This design was run with modified .lib files in place of the original ASAP7 PDK's. Gate delays, capacitances and power were changed (see the excerpt below), so these are not the results of the original ASAP7. The PDK's .lef, .gds and wire RC files are unchanged.

### src/rtl/alu_seq_pkg.sv
// alu_seq_pkg: shared types for the ALU macro-op sequencer
package alu_seq_pkg;
  localparam int DATA_W = 8;
  localparam int CNT_W = 16;
  localparam int MAX_STEPS = 4;
  localparam int STEP_W = $clog2(MAX_STEPS);
  typedef enum logic [1:0] {CMD_ADD = 2'b00, CMD_ROR = 2'b01, CMD_NAND = 2'b10, CMD_PASS = 2'b11} alu_cmd_e;
  typedef enum logic [2:0] {OP_ADD, OP_SUB, OP_AND, OP_OR, OP_XOR, OP_ROR, OP_NOT, OP_PASS} macro_op_e;
  typedef enum logic [1:0] {ST_IDLE, ST_EXEC, ST_DONE} seq_state_e;
  typedef enum logic [2:0] {SRC_RA, SRC_RB, SRC_T, SRC_U, SRC_ONE, SRC_ZERO} src_sel_e;
  typedef enum logic [1:0] {DST_R, DST_T, DST_U, DST_RA} dst_sel_e;
  typedef struct packed {
    alu_cmd_e cmd;
    src_sel_e src_a;
    src_sel_e src_b;
    dst_sel_e dst;
    logic last;
  } uop_t;
  function automatic uop_t mk(alu_cmd_e c, src_sel_e a, src_sel_e b, dst_sel_e d, logic l);
    return '{cmd: c, src_a: a, src_b: b, dst: d, last: l};
  endfunction
endpackage

### src/rtl/alu_seq_ucode.sv
// alu_seq_ucode: microcode ROM mapping (op, step) to one ALU primitive
module alu_seq_ucode
  import alu_seq_pkg::*;
(
  input  logic [2:0]        op,
  input  logic [STEP_W-1:0] step,
  output uop_t              uop
);
  always_comb begin
    uop = mk(CMD_PASS, SRC_ZERO, SRC_ZERO, DST_R, 1'b1);
    case ({op, step})
      {OP_ADD,  2'd0}: uop = mk(CMD_ADD,  SRC_RA,   SRC_RB, DST_R,  1'b1);
      {OP_ROR,  2'd0}: uop = mk(CMD_ROR,  SRC_RA,   SRC_RB, DST_R,  1'b1);
      {OP_PASS, 2'd0}: uop = mk(CMD_PASS, SRC_ZERO, SRC_RB, DST_R,  1'b1);
      {OP_NOT,  2'd0}: uop = mk(CMD_NAND, SRC_RA,   SRC_RA, DST_R,  1'b1);
      {OP_AND,  2'd0}: uop = mk(CMD_NAND, SRC_RA,   SRC_RB, DST_T,  1'b0);
      {OP_AND,  2'd1}: uop = mk(CMD_NAND, SRC_T,    SRC_T,  DST_R,  1'b1);
      {OP_OR,   2'd0}: uop = mk(CMD_NAND, SRC_RA,   SRC_RA, DST_T,  1'b0);
      {OP_OR,   2'd1}: uop = mk(CMD_NAND, SRC_RB,   SRC_RB, DST_U,  1'b0);
      {OP_OR,   2'd2}: uop = mk(CMD_NAND, SRC_T,    SRC_U,  DST_R,  1'b1);
      {OP_SUB,  2'd0}: uop = mk(CMD_NAND, SRC_RB,   SRC_RB, DST_T,  1'b0);
      {OP_SUB,  2'd1}: uop = mk(CMD_ADD,  SRC_RA,   SRC_T,  DST_T,  1'b0);
      {OP_SUB,  2'd2}: uop = mk(CMD_ADD,  SRC_T,    SRC_ONE, DST_R, 1'b1);
      {OP_XOR,  2'd0}: uop = mk(CMD_NAND, SRC_RA,   SRC_RB, DST_T,  1'b0);
      {OP_XOR,  2'd1}: uop = mk(CMD_NAND, SRC_RA,   SRC_T,  DST_U,  1'b0);
      {OP_XOR,  2'd2}: uop = mk(CMD_NAND, SRC_RB,   SRC_T,  DST_RA, 1'b0);
      {OP_XOR,  2'd3}: uop = mk(CMD_NAND, SRC_U,    SRC_RA, DST_R,  1'b1);
      default: ;
    endcase
  end
endmodule

### src/rtl/alu_op_sequencer.sv
// alu_op_sequencer: expands 8 macro ops into 1-4 primitive ALU cycles
// ALU_SEQ_PERF_EN adds a saturating busy-cycle counter output perf_busy.
module alu_op_sequencer
  import alu_seq_pkg::*;
(
  input  logic              clk,
  input  logic              rst_n,
  input  logic              req_valid,
  output logic              req_ready,
  input  logic [2:0]        req_op,
  input  logic [DATA_W-1:0] req_a,
  input  logic [DATA_W-1:0] req_b,
  output logic              rsp_valid,
  input  logic              rsp_ready,
  output logic [DATA_W-1:0] rsp_data,
  output logic              rsp_parity,
  output logic              rsp_zero,
  output logic [1:0]        alu_cmd,
  output logic [DATA_W-1:0] alu_a,
  output logic [DATA_W-1:0] alu_b,
  input  logic [DATA_W-1:0] alu_rslt,
  input  logic              alu_pari
`ifdef ALU_SEQ_PERF_EN
  ,output logic [CNT_W-1:0] perf_busy
`endif
);
  seq_state_e state, state_nxt;
  logic [2:0] op;
  logic [STEP_W-1:0] step;
  logic [DATA_W-1:0] ra, rb, t, u;
  logic exec;
  uop_t uop;

  alu_seq_ucode u_ucode (.op(op), .step(step), .uop(uop));

  function automatic logic [DATA_W-1:0] pick(src_sel_e s, logic [DATA_W-1:0] a, b, c, d);
    return s == SRC_RA ? a : s == SRC_RB ? b : s == SRC_T ? c : s == SRC_U ? d :
           s == SRC_ONE ? DATA_W'(1) : '0;
  endfunction

  always_ff @(posedge clk or negedge rst_n)
    if (!rst_n) state <= ST_IDLE;
    else state <= state_nxt;

  always_comb begin
    exec = state == ST_EXEC;
    state_nxt = state == ST_IDLE ? (req_valid ? ST_EXEC : ST_IDLE) :
                exec ? (uop.last ? ST_DONE : ST_EXEC) :
                (rsp_ready ? ST_IDLE : ST_DONE);
    req_ready = state == ST_IDLE;
    rsp_valid = state == ST_DONE;
    alu_cmd = exec ? uop.cmd : CMD_PASS;
    alu_a = exec ? pick(uop.src_a, ra, rb, t, u) : '0;
    alu_b = exec ? pick(uop.src_b, ra, rb, t, u) : '0;
  end

  always_ff @(posedge clk or negedge rst_n)
    if (!rst_n) begin
      op <= '0;
      step <= '0;
      {ra, rb, t, u} <= '0;
      rsp_data <= '0;
      rsp_parity <= 1'b0;
      rsp_zero <= 1'b0;
    end else if (state == ST_IDLE && req_valid) begin
      op <= req_op;
      ra <= req_op == OP_ROR ? req_a & 8'h07 : req_a;
      rb <= req_b;
      step <= '0;
    end else if (exec) begin
      step <= step + 1'b1;
      case (uop.dst)
        DST_T:  t <= alu_rslt;
        DST_U:  u <= alu_rslt;
        DST_RA: ra <= alu_rslt;
        DST_R: begin
          rsp_data <= alu_rslt;
          rsp_parity <= alu_pari;
          rsp_zero <= alu_rslt == '0;
        end
      endcase
    end

`ifdef ALU_SEQ_PERF_EN
  always_ff @(posedge clk or negedge rst_n)
    if (!rst_n) perf_busy <= '0;
    else if (state != ST_IDLE && perf_busy != '1) perf_busy <= perf_busy + 1'b1;
`endif
endmodule

### config.mk
export PLATFORM = asap7
export DESIGN_NAME = alu_op_sequencer
export DESIGN_NICKNAME = d
export VERILOG_FILES = /design/src/rtl/alu_seq_pkg.sv /design/src/rtl/alu_seq_ucode.sv /design/src/rtl/alu_op_sequencer.sv
export SDC_FILE = /design/constraint.sdc
export NUM_CORES = 1
export LEC_CHECK = 0
export BUFFER_PORTS_ARGS = -buffer_cell BUFx2_ASAP7_75t_R
export CORE_MARGIN = 1
export CORE_UTILIZATION = 44
export CORNER = TC
export CTS_CLUSTER_SIZE = 25
export DETAILED_ROUTE_END_ITERATION = 8
export GPL_TIMING_DRIVEN = 0
export PLACE_DENSITY = 0.7
export SYNTH_ARGS = -nofsm -noshare
export SYNTH_HDL_FRONTEND = slang
export SYNTH_HIERARCHICAL = 1
export SYNTH_MINIMUM_KEEP_SIZE = 0
export SYNTH_SLANG_ARGS = --single-unit
export TC_NLDM_LIB_FILES = /design/modified/asap7sc7p5t_AO_RVT_TT_nldm_211120.lib /design/modified/asap7sc7p5t_INVBUF_RVT_TT_nldm_220122.lib /design/modified/asap7sc7p5t_OA_RVT_TT_nldm_211120.lib /design/modified/asap7sc7p5t_SIMPLE_RVT_TT_nldm_211120.lib /design/modified/asap7sc7p5t_SEQ_RVT_TT_nldm_220123.lib
### constraint.sdc
# times in ps, capacitances in fF
create_clock -name clk -period 274 [get_ports clk]
set_clock_uncertainty 5 [all_clocks]
set_input_delay 41.1 -clock clk [delete_from_list [all_inputs] [get_ports clk]]
set_output_delay 41.1 -clock clk [all_outputs]
set_load 1 [all_outputs]
### asap7_excerpts/config.mk
# From asap7/config.mk (excerpt)
# A value set with ?= is a default, which the design's own settings replace.
export DONT_USE_CELLS          = *x1p*_ASAP7* *xp*_ASAP7*
export DONT_USE_CELLS          += SDF* ICG*
export IO_PLACER_H             ?= M4
export IO_PLACER_V             ?= M5
export MIN_ROUTING_LAYER       ?= M2
export MIN_CLK_ROUTING_LAYER   ?= M4
export MAX_ROUTING_LAYER       ?= M7
### asap7_excerpts/tech.lef
# From asap7/lef/asap7_tech_1x_201209.lef (excerpt)
LAYER M2
  TYPE ROUTING ;
  DIRECTION HORIZONTAL ;
  WIDTH 0.018 ;
  PITCH 0.045 0.036 ;
END M2
LAYER M3
  TYPE ROUTING ;
  DIRECTION VERTICAL ;
  PITCH 0.036 ;
  WIDTH 0.018 ;
END M3
LAYER M4
  TYPE ROUTING ;
  DIRECTION HORIZONTAL ;
  PITCH 0.048 ;
  WIDTH 0.024 ;
END M4
LAYER M5
  TYPE ROUTING ;
  DIRECTION VERTICAL ;
  PITCH 0.048 ;
  WIDTH 0.024 ;
END M5
LAYER M6
  TYPE ROUTING ;
  DIRECTION HORIZONTAL ;
  PITCH 0.064 ;
  WIDTH 0.032 ;
END M6
LAYER M7
  TYPE ROUTING ;
  DIRECTION VERTICAL ;
  PITCH 0.064 ;
  WIDTH 0.032 ;
  TYPE ROUTING ;
  DIRECTION VERTICAL ;
END M7
# From asap7/lef/asap7sc7p5t_28_R_1x_220121a.lef (excerpt)
SITE asap7sc7p5t
  CLASS CORE ;
  SIZE 0.054 BY 0.270 ;
END asap7sc7p5t
### asap7_excerpts/setRC.tcl
# From asap7/setRC.tcl (excerpt)
# Resistance in kohm and capacitance in fF, per um of wire. Final timing uses extracted values instead.
set_layer_rc -layer M2 -resistance 4.62311E-02 -capacitance 1.84542E-01
set_layer_rc -layer M3 -resistance 3.63251E-02 -capacitance 1.53955E-01
set_layer_rc -layer M4 -resistance 2.03083E-02 -capacitance 1.89434E-01
set_layer_rc -layer M5 -resistance 1.93005E-02 -capacitance 1.71593E-01
set_layer_rc -layer M6 -resistance 1.18619E-02 -capacitance 1.76146E-01
set_layer_rc -layer M7 -resistance 1.25311E-02 -capacitance 1.47030E-01
set_wire_rc -signal -resistance 3.23151E-02 -capacitance 1.73323E-01
set_wire_rc -clock -resistance 5.13971E-02 -capacitance 1.44549E-01
### asap7_excerpts/modified/cells.lib
/* modified .lib (not the original values) */
/* An excerpt, not the whole library; the values are the modified ones that the flow read. Cells:
   for some kinds of gate, the type with the most total area after synthesis of the first run. It
   also covers part of the worst setup path after synthesis of the first run. Some of that path's
   arcs have their delay table, with only the index points near the path's slews and loads. Of an
   arc's conditions, only those that set its delay on the path are kept. The other tables are
   samples, cut to their first index points. Units and nominal conditions, the same in each file,
   are given once. Everything else is left out. */
/* /design/modified/asap7sc7p5t_AO_RVT_TT_nldm_211120.lib (modified) */
library (asap7sc7p5t_AO_RVT_TT_nldm_211120) {
  delay_model : table_lookup;
  capacitive_load_unit (1,ff);
  leakage_power_unit : "1pW";
  time_unit : "1ps";
  voltage_unit : "1V";
  nom_voltage : 0.7;
  lu_table_template (delay_template_7x7_x1) {
    variable_1 : input_net_transition;
    variable_2 : total_output_net_capacitance;
  }
  cell (AO21x1_ASAP7_75t_R) {
    area : 0.08748;
    leakage_power () {
      value : 77.6531;
    }
    pin (Y) {
      direction : output;
      function : "(A1 * A2) + (B)";
    }
    pin (A1) {
      direction : input;
      capacitance : 0.583826;
    }
    pin (A2) {
      direction : input;
      capacitance : 0.598521;
    }
    pin (B) {
      direction : input;
      capacitance : 0.599274;
    }
  }
  cell (AOI22x1_ASAP7_75t_R) {
    area : 0.1458;
    pin (Y) {
      direction : output;
      function : "(!A1 * !B1) + (!A1 * !B2) + (!A2 * !B1) + (!A2 * !B2)";
      timing () {
        related_pin : "A2";
        timing_sense : negative_unate;
        timing_type : combinational;
        when : "(A1 * !B1 * B2)";
        cell_rise (delay_template_7x7_x1) {
          index_1 ("10, 20");
          index_2 ("0.72, 1.44");
          values ( \
            "11.945, 14.6963", \
            "14.8353, 17.5755" \
          );
        }
      }
    }
    pin (A1) {
      direction : input;
      capacitance : 1.12481;
    }
    pin (A2) {
      direction : input;
      capacitance : 1.26574;
    }
    pin (B1) {
      direction : input;
      capacitance : 1.02633;
    }
    pin (B2) {
      direction : input;
      capacitance : 1.17742;
    }
  }
}
/* /design/modified/asap7sc7p5t_INVBUF_RVT_TT_nldm_220122.lib (modified) */
library (asap7sc7p5t_INVBUF_RVT_TT_nldm_211120) {
  lu_table_template (delay_template_7x7_x1) {
    variable_1 : input_net_transition;
    variable_2 : total_output_net_capacitance;
  }
  power_lut_template (power_template_7x7_x1) {
    variable_1 : input_transition_time;
    variable_2 : total_output_net_capacitance;
  }
  cell (BUFx2_ASAP7_75t_R) {
    area : 0.0729;
    leakage_power () {
      value : 144.612;
    }
    pin (Y) {
      direction : output;
      function : "A";
      timing () {
        related_pin : "A";
        timing_sense : positive_unate;
        timing_type : combinational;
        cell_rise (delay_template_7x7_x1) {
          index_1 ("10, 20, 40");
          index_2 ("1.44, 2.88");
          values ( \
            "9.65848, 11.3339", \
            "11.3259, 13.0127", \
            "14.0908, 15.8304" \
          );
        }
      }
      internal_power () {
        related_pin : "A";
        rise_power (power_template_7x7_x1) {
          index_1 ("5, 10");
          index_2 ("1.44, 2.88, 5.76");
          values ( \
            "0.234621, 0.24584, 0.255972", \
            "0.2297, 0.239988, 0.251462" \
          );
        }
      }
    }
    pin (A) {
      direction : input;
      capacitance : 0.55565;
    }
  }
  cell (INVx1_ASAP7_75t_R) {
    area : 0.04374;
    leakage_power () {
      value : 34.2764;
    }
    pin (Y) {
      direction : output;
      function : "!A";
    }
    pin (A) {
      direction : input;
      capacitance : 0.545537;
    }
  }
  cell (INVx4_ASAP7_75t_R) {
    area : 0.08748;
    pin (Y) {
      direction : output;
      function : "!A";
      timing () {
        related_pin : "A";
        timing_sense : negative_unate;
        timing_type : combinational;
        cell_fall (delay_template_7x7_x1) {
          index_1 ("5, 10, 20");
          index_2 ("2.88, 5.76, 11.52");
          values ( \
            "3.46432, 4.90314, 7.73256", \
            "4.43622, 5.95636, 8.78616", \
            "5.81245, 7.83666, 10.9522" \
          );
        }
      }
    }
    pin (A) {
      direction : input;
      capacitance : 2.05608;
    }
  }
}
/* /design/modified/asap7sc7p5t_OA_RVT_TT_nldm_211120.lib (modified) */
library (asap7sc7p5t_OA_RVT_TT_nldm_211120) {
  lu_table_template (delay_template_7x7_x1) {
    variable_1 : input_net_transition;
    variable_2 : total_output_net_capacitance;
  }
  cell (OA21x2_ASAP7_75t_R) {
    area : 0.10206;
    leakage_power () {
      value : 135.145;
    }
    pin (Y) {
      direction : output;
      function : "(A1 * B) + (A2 * B)";
      timing () {
        related_pin : "A1";
        timing_sense : positive_unate;
        timing_type : combinational;
        cell_rise (delay_template_7x7_x1) {
          index_1 ("5, 10");
          index_2 ("1.44, 2.88");
          values ( \
            "11.9899, 14.0862", \
            "12.8544, 14.9493" \
          );
        }
      }
    }
    pin (A1) {
      direction : input;
      capacitance : 0.377185;
    }
    pin (A2) {
      direction : input;
      capacitance : 0.397726;
    }
    pin (B) {
      direction : input;
      capacitance : 0.389405;
    }
  }
}
/* /design/modified/asap7sc7p5t_SIMPLE_RVT_TT_nldm_211120.lib (modified) */
library (asap7sc7p5t_SIMPLE_RVT_TT_nldm_211120) {
  lu_table_template (delay_template_7x7_x1) {
    variable_1 : input_net_transition;
    variable_2 : total_output_net_capacitance;
  }
  power_lut_template (power_template_7x7_x1) {
    variable_1 : input_transition_time;
    variable_2 : total_output_net_capacitance;
  }
  cell (AND2x2_ASAP7_75t_R) {
    area : 0.08748;
    leakage_power () {
      value : 92.8673;
    }
    pin (Y) {
      direction : output;
      function : "(A * B)";
    }
    pin (A) {
      direction : input;
      capacitance : 0.352828;
    }
    pin (B) {
      direction : input;
      capacitance : 0.384215;
    }
  }
  cell (AND2x4_ASAP7_75t_R) {
    area : 0.1458;
    pin (Y) {
      direction : output;
      function : "(A * B)";
      timing () {
        related_pin : "A";
        timing_sense : positive_unate;
        timing_type : combinational;
        cell_fall (delay_template_7x7_x1) {
          index_1 ("5, 10, 20");
          index_2 ("2.88, 5.76, 11.52");
          values ( \
            "16.9769, 19.6888, 24.3357", \
            "18.5139, 21.2314, 25.8798", \
            "21.7795, 24.5123, 29.1365" \
          );
        }
      }
    }
    pin (A) {
      direction : input;
      capacitance : 0.746659;
    }
    pin (B) {
      direction : input;
      capacitance : 0.720084;
    }
  }
  cell (AND4x1_ASAP7_75t_R) {
    area : 0.10206;
    pin (Y) {
      direction : output;
      function : "(A * B * C * D)";
      timing () {
        related_pin : "D";
        timing_sense : positive_unate;
        timing_type : combinational;
        cell_rise (delay_template_7x7_x1) {
          index_1 ("5, 10, 20, 40");
          index_2 ("0.72, 1.44");
          values ( \
            "26.038, 29.6991", \
            "26.8373, 30.4981", \
            "28.2088, 31.8636", \
            "30.4975, 34.2006" \
          );
        }
      }
    }
    pin (A) {
      direction : input;
      capacitance : 0.434073;
    }
    pin (B) {
      direction : input;
      capacitance : 0.40334;
    }
    pin (C) {
      direction : input;
      capacitance : 0.400992;
    }
    pin (D) {
      direction : input;
      capacitance : 0.414479;
    }
  }
  cell (NAND2x1_ASAP7_75t_R) {
    area : 0.08748;
    leakage_power () {
      value : 60.2154;
    }
    pin (Y) {
      direction : output;
      function : "(!A) + (!B)";
      timing () {
        related_pin : "A";
        timing_sense : negative_unate;
        timing_type : combinational;
        cell_rise (delay_template_7x7_x1) {
          index_1 ("5, 10");
          index_2 ("0.72, 1.44");
          values ( \
            "7.36774, 9.47232", \
            "8.58567, 10.7593" \
          );
        }
      }
      internal_power () {
        related_pin : "B";
        rise_power (power_template_7x7_x1) {
          index_1 ("5, 10, 20");
          index_2 ("0.72, 1.44, 2.88");
          values ( \
            "0.339316, 0.352814, 0.363746", \
            "0.325967, 0.336543, 0.348775", \
            "0.312762, 0.320808, 0.332997" \
          );
        }
      }
    }
    pin (A) {
      direction : input;
      capacitance : 0.940674;
    }
    pin (B) {
      direction : input;
      capacitance : 0.940814;
    }
  }
  cell (NOR2x1_ASAP7_75t_R) {
    area : 0.08748;
    leakage_power () {
      value : 87.8072;
    }
    pin (Y) {
      direction : output;
      function : "(!A * !B)";
      timing () {
        related_pin : "A";
        timing_sense : negative_unate;
        timing_type : combinational;
        cell_rise (delay_template_7x7_x1) {
          index_1 ("5, 10");
          index_2 ("0.72, 1.44, 2.88");
          values ( \
            "6.55228, 8.53302, 12.4351", \
            "7.6138, 9.61018, 13.5326" \
          );
        }
      }
    }
    pin (A) {
      direction : input;
      capacitance : 0.690938;
    }
    pin (B) {
      direction : input;
      capacitance : 0.701854;
    }
  }
  cell (OR3x1_ASAP7_75t_R) {
    area : 0.08748;
    leakage_power () {
      value : 122.495;
    }
    pin (Y) {
      direction : output;
      function : "(A) + (B) + (C)";
      timing () {
        related_pin : "A";
        timing_sense : positive_unate;
        timing_type : combinational;
        cell_rise (delay_template_7x7_x1) {
          index_1 ("5, 10, 20");
          index_2 ("0.72, 1.44, 2.88");
          values ( \
            "8.38196, 10.3099, 13.9738", \
            "9.43765, 11.362, 15.0317", \
            "11.2489, 13.1779, 16.8516" \
          );
        }
      }
    }
    pin (A) {
      direction : input;
      capacitance : 0.609254;
    }
    pin (B) {
      direction : input;
      capacitance : 0.569654;
    }
    pin (C) {
      direction : input;
      capacitance : 0.569948;
    }
  }
  cell (TIEHIx1_ASAP7_75t_R) {
    area : 0.04374;
    leakage_power () {
      value : 1.17496;
    }
    pin (H) {
      direction : output;
      function : "1";
    }
  }
  cell (XNOR2x1_ASAP7_75t_R) {
    area : 0.17496;
    leakage_power () {
      value : 148.703;
    }
    pin (Y) {
      direction : output;
      function : "(A * B) + (!A * !B)";
      timing () {
        related_pin : "A";
        timing_sense : positive_unate;
        timing_type : combinational;
        when : "B";
        cell_rise (delay_template_7x7_x1) {
          index_1 ("5, 10");
          index_2 ("0.72, 1.44, 2.88");
          values ( \
            "17.1543, 19.0881, 22.1738", \
            "18.4318, 20.2806, 23.4373" \
          );
        }
      }
    }
    pin (A) {
      direction : input;
      capacitance : 1.0485;
    }
    pin (B) {
      direction : input;
      capacitance : 1.04628;
    }
  }
}
/* /design/modified/asap7sc7p5t_SEQ_RVT_TT_nldm_220123.lib (modified) */
library (asap7sc7p5t_SEQ_RVT_TT_nldm_220123) {
  lu_table_template (delay_template_7x7) {
    variable_1 : input_net_transition;
    variable_2 : total_output_net_capacitance;
  }
  power_lut_template (passive_power_template_7x1) {
    variable_1 : input_transition_time;
  }
  cell (DFFASRHQNx1_ASAP7_75t_R) {
    area : 0.37908;
    leakage_power () {
      value : 268.356;
    }
    pin (QN) {
      direction : output;
      function : "IQN";
      timing () {
        related_pin : "CLK";
        timing_sense : non_unate;
        timing_type : rising_edge;
        cell_fall (delay_template_7x7) {
          index_1 ("5, 10");
          index_2 ("1.44, 2.88");
          values ( \
            "35.4611, 41.0018", \
            "36.5133, 42.0567" \
          );
        }
      }
    }
    pin (CLK) {
      direction : input;
      capacitance : 0.444383;
      internal_power () {
        when : "(!D * !RESETN * !SETN * !QN)";
        rise_power (passive_power_template_7x1) {
          index_1 ("5, 10");
          values ( \
            "0.403191, 0.398803" \
          );
        }
      }
    }
    pin (D) {
      direction : input;
      capacitance : 0.539212;
    }
    pin (RESETN) {
      direction : input;
      capacitance : 0.710198;
    }
    pin (SETN) {
      direction : input;
      capacitance : 1.03627;
    }
    ff (IQN,IQNN) {
      clear : "!SETN";
      clocked_on : "CLK";
      next_state : "!D";
      preset : "!RESETN";
    }
  }
}
# results with the modified .lib
# --- Cells and area after synthesis of the first run, for the excerpt's cell types ---
synth_cells_by_type:
  columns: ["lib_cell", "count", "area_um2"]
  rows:
  - ["DFFASRHQNx1", 49, 18.575]
  - ["NAND2x1", 40, 3.499]
  - ["BUFx2", 45, 3.280]
  - ["OA21x2", 30, 3.062]
  - ["AO21x1", 29, 2.537]
  - ["NOR2x1", 25, 2.187]
  - ["OR3x1", 18, 1.575]
  - ["INVx1", 30, 1.312]
  - ["AND2x2", 9, 0.787]
  - ["AND2x4", 4, 0.583]
  - ["AND4x1", 4, 0.408]
  - ["XNOR2x1", 2, 0.350]
  - ["AOI22x1", 2, 0.292]
  - ["INVx4", 1, 0.087]
  - ["TIEHIx1", 1, 0.044]
  - ["types not in the excerpt (24)", 85, 11.110]
  - ["total", 374, 49.689]

# --- Cell delays on the worst setup path before layout of the first run ---
# No wires, ideal clock.
synth_path_start:
  kind: "register -> output"
  launch_clk_at_ps: 0.0
synth_arcs:
  columns: ["lib_cell", "arc", "edges", "in_slew_ps", "fanout", "load_fF", "cell_delay_ps"]
  rows:
  - ["DFFASRHQNx1", "CLK to QN", "rise to fall", 0.0, 3, 1.50, 34.6]
  - ["INVx1", "A to Y", "fall to rise", 17.2, 5, 3.64, 13.8]
  - ["BUFx6f", "A to Y", "rise to rise", 21.0, 10, 6.99, 11.9]
  - ["INVx4", "A to Y", "rise to fall", 7.5, 3, 2.15, 3.6]
  - ["AND2x4", "A to Y", "fall to fall", 3.5, 3, 2.00, 15.7]
  - ["AO21x1", "A2 to Y", "fall to fall", 7.3, 1, 0.46, 17.2]
  - ["AO221x2", "A2 to Y", "fall to fall", 7.7, 6, 4.36, 41.1]
  - ["AO21x1", "A2 to Y", "fall to fall", 22.9, 1, 1.27, 24.5]
  - ["AOI22x1", "A2 to Y", "fall to rise", 12.5, 1, 0.41, 11.5]
  - ["AND4x1", "D to Y", "rise to rise", 13.8, 1, 0.56, 26.5]
  - ["BUFx2", "A to Y", "rise to rise", 11.7, 1, 1.00, 9.4]
synth_capture:
  arrival_time_ps: 209.9
  t_required_ps: 227.9
  setup_slack_ps: 18.0

# results with the modified .lib
==> results of run 1 <==
kinds of logic (layout without fill, tap and decap cells):
group                     Yosys count  count (layout)  synth area share [%]
AOI/OAI and AO/OA                 107             107                 25.85
buffers and inverters              92             173                 12.73
xor gates and xnor gates            2               2                0.7042
other                               1              49               0.08803
DFF                                49              49                 37.38
and+or+nand+nor                   123             123                 23.24
power groups by stage:
stage	Sequential, mW	Clock, mW	Combinational (mW)
final	0.625	0.113	1.73
after global routing	0.633	0.120	1.78
after detailed placement	0.633	0	1.54
after CTS	0.625	0.114	1.70
after global placement	0.632	0	1.54
after floorplan	0.618	0	1.34
cell type report:
class	instances	area share (%)
buffer	55	7.466
clock buffer	6	0.8797
clock inverter	2	0.2615
inverter	35	2.853
multi-input combinational	232	41.23
sequential	49	30.29
tap	78	3.709
tie	49	3.495
timing repair buffer	75	9.819
state kept, by name, summed over array words and instances (netlist names):
name	flops
state	2
rsp_parity	1
op	3
rsp_data	8
ra	8
u	8
step	2
rb	8
t	8
rsp_zero	1
layer usage:
layer	routed length [um]	share of wire (%)
M5	41	3.7
M3	588	53
M2	396	35
M6	0	0
M7	0	0
M4	90	8.1
critical path: cells and delay by family, from the launching register on:
family                 cells  cell delay [ps]
flip-flops                 1               41
AND/OR/NAND/NOR            3               37
AO/OA/AOI/OAI              4               90
buffers and inverters      5               49
what timing repair did:
item                                    CTS  global route
cloned                                    0             0
gates resized for setup                  34             4
setup buffers                            12             2
endpoints found under the setup margin   16            16
pin swaps                                24            16
metrics by stage:
step	worst slack [ps]	setup TNS [ps]	hold WS (ps)	total power, mW	std cells
after floorplan	18.03	0	23.19	1.958	422
after global placement	-2.053	-3.272	41.40	2.170	561
after detailed placement	-2.071	-3.459	41.70	2.176	561
after CTS	-16.92	-217.9	22.48	2.436	579
after global routing	-27.88	-372.6	20.94	2.536	581
final	-20.10	-260.4	22.50	2.464	581
layout by cell type (no fill, tap or decap), types with 6 or more instances in the layout:
cell,synthesis,routed
INVx2,3,8
OR3x1,18,16
AND2x2,9,9
BUFx6f,5,8
TIEHIx1,1,49
INVx1,30,25
BUFx2,45,90
BUFx3,6,37
OR4x1,6,6
NOR2x1,25,23
AO21x1,29,29
NAND2x1,40,39
OA21x2,30,30
OA222x2,15,15
OA211x2,6,6
DFFASRHQNx1,49,49
OA22x2,14,14
worst paths after layout:
check                               to  slack [ps]  cells past startpoint
max reg2reg                       u[5]          54                     13
min in group asynchronous  rsp_data[5]          24                      1
max                           alu_b[4]         -20                     12
min reg2reg                   rsp_zero          41                      2
min                              rb[1]          23                      2
max in group asynchronous         t[2]         210                      1
==> flow_summary.json, run 1 <==
{
  "cts_buffer_depth": 2,
  "required_ps": 228,
  "internal_power_mw": 1.754,
  "cap_violations": 0,
  "netlist_top_cells_count": "DFFASRHQNx1 (49), BUFx2 (45), NAND2x1 (40)",
  "hold_viol_final": 0,
  "tightest_slew_ps": 117.7,
  "synth.most_common_cell": "DFFASRHQNx1",
  "violations": "setup timing",
  "switching_power_uw": 710.0,
  "ys_seq_area_share_pct": 37.38,
  "clock-sinks": 49,
  "groute.layer.m3.usage_pct": 18.21,
  "cts.reportedPaths.clkPinSlew_ps": 23,
  "ant_nets": 0,
  "regArea_um2": 18.57,
  "cts_tree": "done",
  "power.density_mw_per_mm2": 40190,
  "cp-end-kind": "output port",
  "chipWidth_um": 12.63,
  "p_clk_share_pct": 4.6,
  "relSlewSlack_pct": 63.22,
  "num_vias": 3922,
  "cts_buffers": 5,
  "crit_path_start_kind": "flip-flop",
  "fin_crit_ps": 294.1,
  "rsz0062_at_grt": "yes",
  "seqPwrFrac_pct": 25.3,
  "initial_utilization_pct": 44.58,
  "grtUsagem2_pct": 18.30,
  "rows": 39,
  "holdCritPathClass": "input pin to flip-flop",
  "async_flop_share_pct": 100.0,
  "syn_area_um2": 49.69,
  "critical-path-max-stage-delay_ps": 41,
  "wl_um": 1117,
  "yosys.area.top_type": "DFFASRHQNx1",
  "die_area_um2": 159.4,
  "gr-max-usage-layer": "M2",
  "grt_pass1_wl_um": 1781,
  "status": "finished with violations",
  "drtIter0Drc": 93,
  "maxSlewViolCount": 0,
  "setup_viol": 16,
  "crit_fanout": 8,
  "ys_seq_elements": 49,
  "pwr-share-comb_pct": 70.1,
  "max_freq_mhz": 3400,
  "grt_overflow": 0,
  "worst_slack_ps": -20.10,
  "p_leak_nw": 40.93,
  "drive_above_1_share_pct": 48.51,
  "areaGrowthSynthToFinish_pct": 23.41,
  "ctsRootBufferMaster": "BUFx2",
  "syn_area_per_cell_um2": 0.1329,
  "cp.arrival_ps": 248,
  "firstDrtPassIters": 2,
  "crit_start": "step[0]",
  "worstSetupPathType": "flip-flop to output port",
  "min_from": "req_b[1]",
  "fill_cells": 611,
  "worstSkewPairLatency_ps": 29,
  "final_core_util_pct": 55.02,
  "swShare_pct": 28.81,
  "slowest_stage": "DFFASRHQNx1",
  "die_height_um": 12.63,
  "port_buffers": 61,
  "place_hpwl_um": 830.1,
  "wl_per_cell_um": 1.923,
  "grt_pass1_vias": 3646,
  "gp_congestion": 0.5680,
  "fin_nets": 534,
  "crit_path_frequent_cell": "BUFx3",
  "ir_drop_v": 0.01383,
  "min_period_over_period_pct": 107.3,
  "hold_buffers": 0,
  "m4_usage_pct": 2.171,
  "grt_start_max_net_pins": 50,
  "synth_top_area_share_pct": 37.38,
  "core_area_um2": 111.5,
  "grt_usage_pct": 8.511,
  "dpl-instance-area_um2": 58.51,
  "multiInputGateArea_um2": 25.28,
  "pin_count": 62,
  "diodes": 0,
  "syn_inst": 374,
  "final_cell_area_um2": 61.32,
  "synth_cell_types": 39,
  "reg2reg_from": "op[2]",
  "synth_flop_cell": "DFFASRHQNx1",
  "cp_cell_sequence": "INVx2 -> BUFx6f -> BUFx3 -> AND3x1 -> AO21x1 -> AO221x2 -> BUFx3 -> OR2x6 -> OA22x2 -> OA222x2 -> NOR2x1 -> BUFx3",
  "synth.area.top_cells": "DFFASRHQNx1 (37%), NAND2x1 (7.0%), BUFx2 (6.6%)",
  "synth-warning-count": 33,
  "drc": 0,
  "cts-htree-levels": 2,
  "vias_per_cell": 6.750
}
Note: power is estimated with default switching activity, not from simulation.
==> run 2, diff against run 1 <==
--- a/config.mk
+++ b/config.mk
@@ -6,6 +6,7 @@
 export NUM_CORES = 1
 export LEC_CHECK = 0
 export BUFFER_PORTS_ARGS = -buffer_cell BUFx2_ASAP7_75t_R
+export CORE_ASPECT_RATIO = 1.25
 export CORE_MARGIN = 1
 export CORE_UTILIZATION = 44
 export CORNER = TC
# results with the modified .lib
==> flow_summary.json, run 2 (synthesis gave the netlist of run 1 again) <==
{
  "drtIter0Drc": 62,
  "min_period_over_period_pct": 106.5,
  "fin_crit_ps": 291.8,
  "cp-end-kind": "output port",
  "final_common_cell": "BUFx2",
  "worst_slack_ps": -17.80,
  "cts_buffers": 5,
  "violations": "setup timing",
  "fill_cells": 650,
  "max_freq_mhz": 3427,
  "fin_cells": 590,
  "hold_viol_final": 0,
  "rsz0062_at_grt": "yes",
  "wl_per_cell_um": 1.937,
  "chipWidth_um": 11.50,
  "cp.arrival_ps": 246,
  "crit_fanout": 8,
  "setup_viol": 16,
  "die_height_um": 13.88,
  "dr_wl_m4_um": 81,
  "cts-htree-levels": 2,
  "crit_path_start_kind": "flip-flop",
  "grt_pass1_vias": 3805,
  "cts_tree": "done",
  "crit_path_frequent_cell": "BUFx3",
  "gp_congestion": 0.5511,
  "grtUsagem2_pct": 16.94,
  "clock-sinks": 49,
  "worstSetupPathType": "flip-flop to output port",
  "die_area_um2": 159.7,
  "status": "finished with violations",
  "place_hpwl_um": 866.2,
  "dpl-instance-area_um2": 58.74,
  "maxSlewViolCount": 0,
  "relSlewSlack_pct": 56.51,
  "cts.reportedPaths.clkPinSlew_ps": 15,
  "holdCritPathClass": "input pin to async pin",
  "ir_drop_v": 0.01524,
  "fin_nets": 535,
  "grt_pass1_wl_um": 1813,
  "ant_nets": 0,
  "placed_cells": 569,
  "num_vias": 3833,
  "wl_um": 1143,
  "grt_overflow": 0,
  "hold_buffers": 0,
  "cp_cell_sequence": "INVx2 -> BUFx6f -> INVx4 -> AND2x4 -> AO21x1 -> AO221x2 -> BUFx3 -> OR2x6 -> OA22x2 -> OA222x2 -> NOR2x1 -> BUFx3",
  "areaGrowthSynthToFinish_pct": 24.03,
  "drc": 0,
  "pin_count": 62,
  "power.density_mw_per_mm2": 40160,
  "rows": 43,
  "final_cell_area_um2": 61.63,
  "regArea_um2": 18.57,
  "drive_above_1_share_pct": 47.82,
  "wl_m2_um": 365,
  "grt_start_max_net_pins": 50,
  "crit_family": "compound AO/OA/AOI/OAI gates",
  "gr-max-usage-layer": "M3",
  "firstDrtPassIters": 4,
  "slowest_stage": "DFFASRHQNx1",
  "dp_slack_ps": -1.615,
  "critical-path-max-stage-delay_ps": 40,
  "core_area_um2": 109.7,
  "cts_buffer_depth": 2,
  "worstSkewPairLatency_ps": 30,
  "p_leak_nw": 41.10,
  "required_ps": 228,
  "cp_num_buf_inv": 5,
  "initial_utilization_pct": 45.29,
  "groute.layer.m3.usage_pct": 19.85,
  "layout_common_cells": "BUFx2 (86), DFFASRHQNx1 (49), TIEHIx1 (49)",
  "power_mw": 2.475,
  "ctsRootBufferMaster": "BUFx4",
  "fin_setup_tns_ps": -215.2,
  "wl_m3_um": 629,
  "vias_per_cell": 6.497,
  "tightest_slew_ps": 139.2,
  "cap_violations": 0,
  "grt_usage_pct": 8.754,
  "m4_usage_pct": 2.056,
  "multiInputGateArea_um2": 25.14,
  "diodes": 0,
  "port_buffers": 61
}
-- run 2: worst paths after layout --
check | startpoint | to | slack (ps) | cells past startpoint
max | step[0] | alu_b[6] | -18 | 12
min | rst_n | rb[3] | 16 | 1
min in group clk | req_b[3] | rb[3] | 23 | 2
max in group asynchronous | rst_n | t[2] | 207 | 1
max reg2reg | op[2] | u[5] | 49 | 13
min reg2reg | rsp_zero | rsp_zero | 42 | 2
-- run 2: cell type report --
class / instances / area share, %
Inverter: 35 / 2.863
Multi-Input combinational cell: 232 / 40.79
Sequential cell: 49 / 30.14
Timing Repair Buffer: 76 / 9.983
Tie cell: 49 / 3.478
Clock inverter: 3 / 0.4258
Tap cell: 86 / 4.069
Buffer: 55 / 7.428
Clock buffer: 5 / 0.8280
-- run 2: repair_timing --
action / 4_1_cts / 5_1_grt
gates resized for setup: 35 / 1
cloned: 1 / 0
setup buffers: 13 / 1
endpoints found under the setup margin: 16 / 16
pin swaps: 20 / 7
-- run 2: metal layers --
metal	up-vias	share of wire [%]
M1	1475	-
M2	2084	32
M3	212	55
M4	62	7.1
M5	0	5.7
M6	0	0
M7	-	0
-- run 2: stage by stage --
step | utilization (%) | hold WS [ps]
2_1_floorplan | - | 23.19
3_3_place_gp | 53.54 | 41.54
3_5_place_dp | 53.54 | 42.20
4_1_cts | 56.04 | 22.73
5_1_grt | 56.17 | 21.79
6_report | 56.17 | 15.88
-- run 2: power breakdown --
part | leakage, nW | total (mW) | switching (mW) | internal [mW]
clock network | 0.838 | 0.122 | 0.0715 | 0.0510
registers | 8.05 | 0.631 | 0.0841 | 0.547
logic | 32.2 | 1.72 | 0.553 | 1.17
==> run 3, diff against run 2 <==
--- a/config.mk
+++ b/config.mk
@@ -14,6 +14,7 @@
 export DETAILED_ROUTE_END_ITERATION = 8
 export GPL_TIMING_DRIVEN = 0
 export PLACE_DENSITY = 0.7
+export SLEW_MARGIN = 20
 export SYNTH_ARGS = -nofsm -noshare
 export SYNTH_HDL_FRONTEND = slang
 export SYNTH_HIERARCHICAL = 1
==> constraint.sdc (replaced) <==
# times in ps, capacitances in fF
create_clock -name clk -period 274 [get_ports clk]
set_clock_uncertainty 5 [all_clocks]
set_input_delay 13.7 -clock clk [delete_from_list [all_inputs] [get_ports clk]]
set_output_delay 13.7 -clock clk [all_outputs]
set_load 1 [all_outputs]
# results with the modified .lib
==> flow_summary.json, run 3 (synthesis gave the netlist of run 1 again) <==
{
  "fin_nets": 539,
  "grt_overflow": 0,
  "crit_path_start_kind": "flip-flop",
  "drc": 0,
  "drive_above_1_share_pct": 48.03,
  "crit_fanout": 10,
  "wl_um": 1124,
  "relSlewSlack_pct": 58.56,
  "fin_hold_ws_ps": -3.040,
  "cap_violations": 0,
  "r2r_end": "u[5]",
  "tightest_slew_ps": 132.6,
  "slowest_stage": "DFFASRHQNx1",
  "critical-path-max-stage-delay_ps": 40,
  "die_height_um": 13.88,
  "diodes": 0,
  "core_area_um2": 109.7,
  "violations": "hold timing",
  "maxSlewViolCount": 0,
  "dr_wl_m4_um": 80,
  "wl_m2_um": 372,
  "final_core_util_pct": 55.80,
  "final_common_cell": "BUFx2",
  "cp-end-kind": "output port",
  "rsz0062_at_grt": "yes",
  "cts-htree-levels": 2,
  "r2r_cells": 13,
  "min_period_over_period_pct": 98.82,
  "crit_family": "compound AO/OA/AOI/OAI gates",
  "grt_pass1_wl_um": 1776,
  "p_leak_nw": 39.47,
  "cp.arrival_ps": 252,
  "port_buffers": 61,
  "ctsRootBufferMaster": "BUFx4",
  "power_mw": 2.381,
  "gp_congestion": 0.5511,
  "place_hpwl_um": 866.2,
  "worstSetupPathType": "flip-flop to output port",
  "reg2reg_from": "op[2]",
  "required_ps": 255,
  "max_freq_mhz": 3693,
  "hold_viol_final": 2,
  "holdCritPathClass": "input pin to async pin",
  "wl_m3_um": 607,
  "worstSkewPairLatency_ps": 29,
  "cts_buffers": 5,
  "grt_start_max_net_pins": 50,
  "ant_nets": 0,
  "clock-sinks": 49,
  "drtIter0Drc": 83,
  "worst_slack_ps": 3.225,
  "vias_per_cell": 6.525,
  "chipWidth_um": 11.50,
  "layout_common_cells": "BUFx2 (111), DFFASRHQNx1 (49), TIEHIx1 (49)",
  "fin_setup_tns_ps": 0,
  "grt_usage_pct": 8.549,
  "die_area_um2": 159.7,
  "fin_cells": 594,
  "firstDrtPassIters": 3,
  "grt_pass1_vias": 3742,
  "pin_count": 62,
  "cts.reportedPaths.clkPinSlew_ps": 15,
  "fin_crit_ps": 270.8,
  "areaGrowthSynthToFinish_pct": 23.21,
  "fill_cells": 658,
  "dp_slack_ps": 25.79,
  "dpl-instance-area_um2": 58.74,
  "setup_viol": 0,
  "wl_per_cell_um": 1.892,
  "ff2ff_setup_slack_ps": 49,
  "initial_utilization_pct": 45.29,
  "cts_buffer_depth": 2,
  "status": "finished with violations",
  "rows": 43,
  "placed_cells": 569,
  "final_cell_area_um2": 61.22,
  "num_vias": 3876,
  "cts_tree": "done",
  "power.density_mw_per_mm2": 38890,
  "cp_cell_sequence": "INVx2 -> BUFx6f -> INVx4 -> AND2x4 -> AO21x1 -> AO221x2 -> AO21x1 -> AOI22x1 -> AND4x1 -> BUFx3 -> BUFx3",
  "cp_num_buf_inv": 5,
  "ir_drop_v": 0.01558
}
==> run 3: report_power, final <==
part           internal [mW]  switching [mW]  total [mW]
Sequential             0.547          0.0839       0.631
Combinational           1.09           0.536        1.63
Clock                 0.0510          0.0709       0.122
Total                   1.69           0.690        2.38
==> run 3: area by class of cell <==
class | count | area [um2] | area share [%]
multi-input combinational | 232 | 24.90 | 40.68
sequential | 49 | 18.57 | 30.34
timing repair buffer | 78 | 5.876 | 9.598
buffer | 57 | 4.695 | 7.668
tap | 86 | 2.508 | 4.096
tie | 49 | 2.143 | 3.501
inverter | 35 | 1.750 | 2.858
clock buffer | 5 | 0.5103 | 0.8335
clock inverter | 3 | 0.2624 | 0.4287
==> run 3: worst max-delay path by stage <==
stage,startpoint,endpoint,depth (start not counted),slack [ps]
2_1_floorplan,step[0],alu_b[0],10,45
3_3_place_gp,step[0],alu_a[0],12,27
3_5_place_dp,step[0],alu_a[0],12,26
4_1_cts,step[0],alu_a[0],12,2
5_1_grt,step[0],alu_b[0],11,-3
6_report,step[0],alu_b[0],11,3
==> run 3: timing repair <==
| item | 4_1_cts | 5_1_grt |
|---|---|---|
| setup buffers | 2 | 5 |
| resized for setup | 3 | 10 |
| pin swaps | 2 | 9 |
| endpoints found under the hold margin | 9 | 6 |
| hold buffers | 9 | 1 |
| endpoints found under the setup margin | 2 | 7 |
==> run 3: metal layers <==
layer	part of all wire, %	up-vias	track usage [%]
M1	-	1484	-
M2	33	2129	17.08
M3	54	207	18.94
M4	7.1	56	2.032
M5	5.6	0	3.406
M6	0	0	0
M7	0	-	0
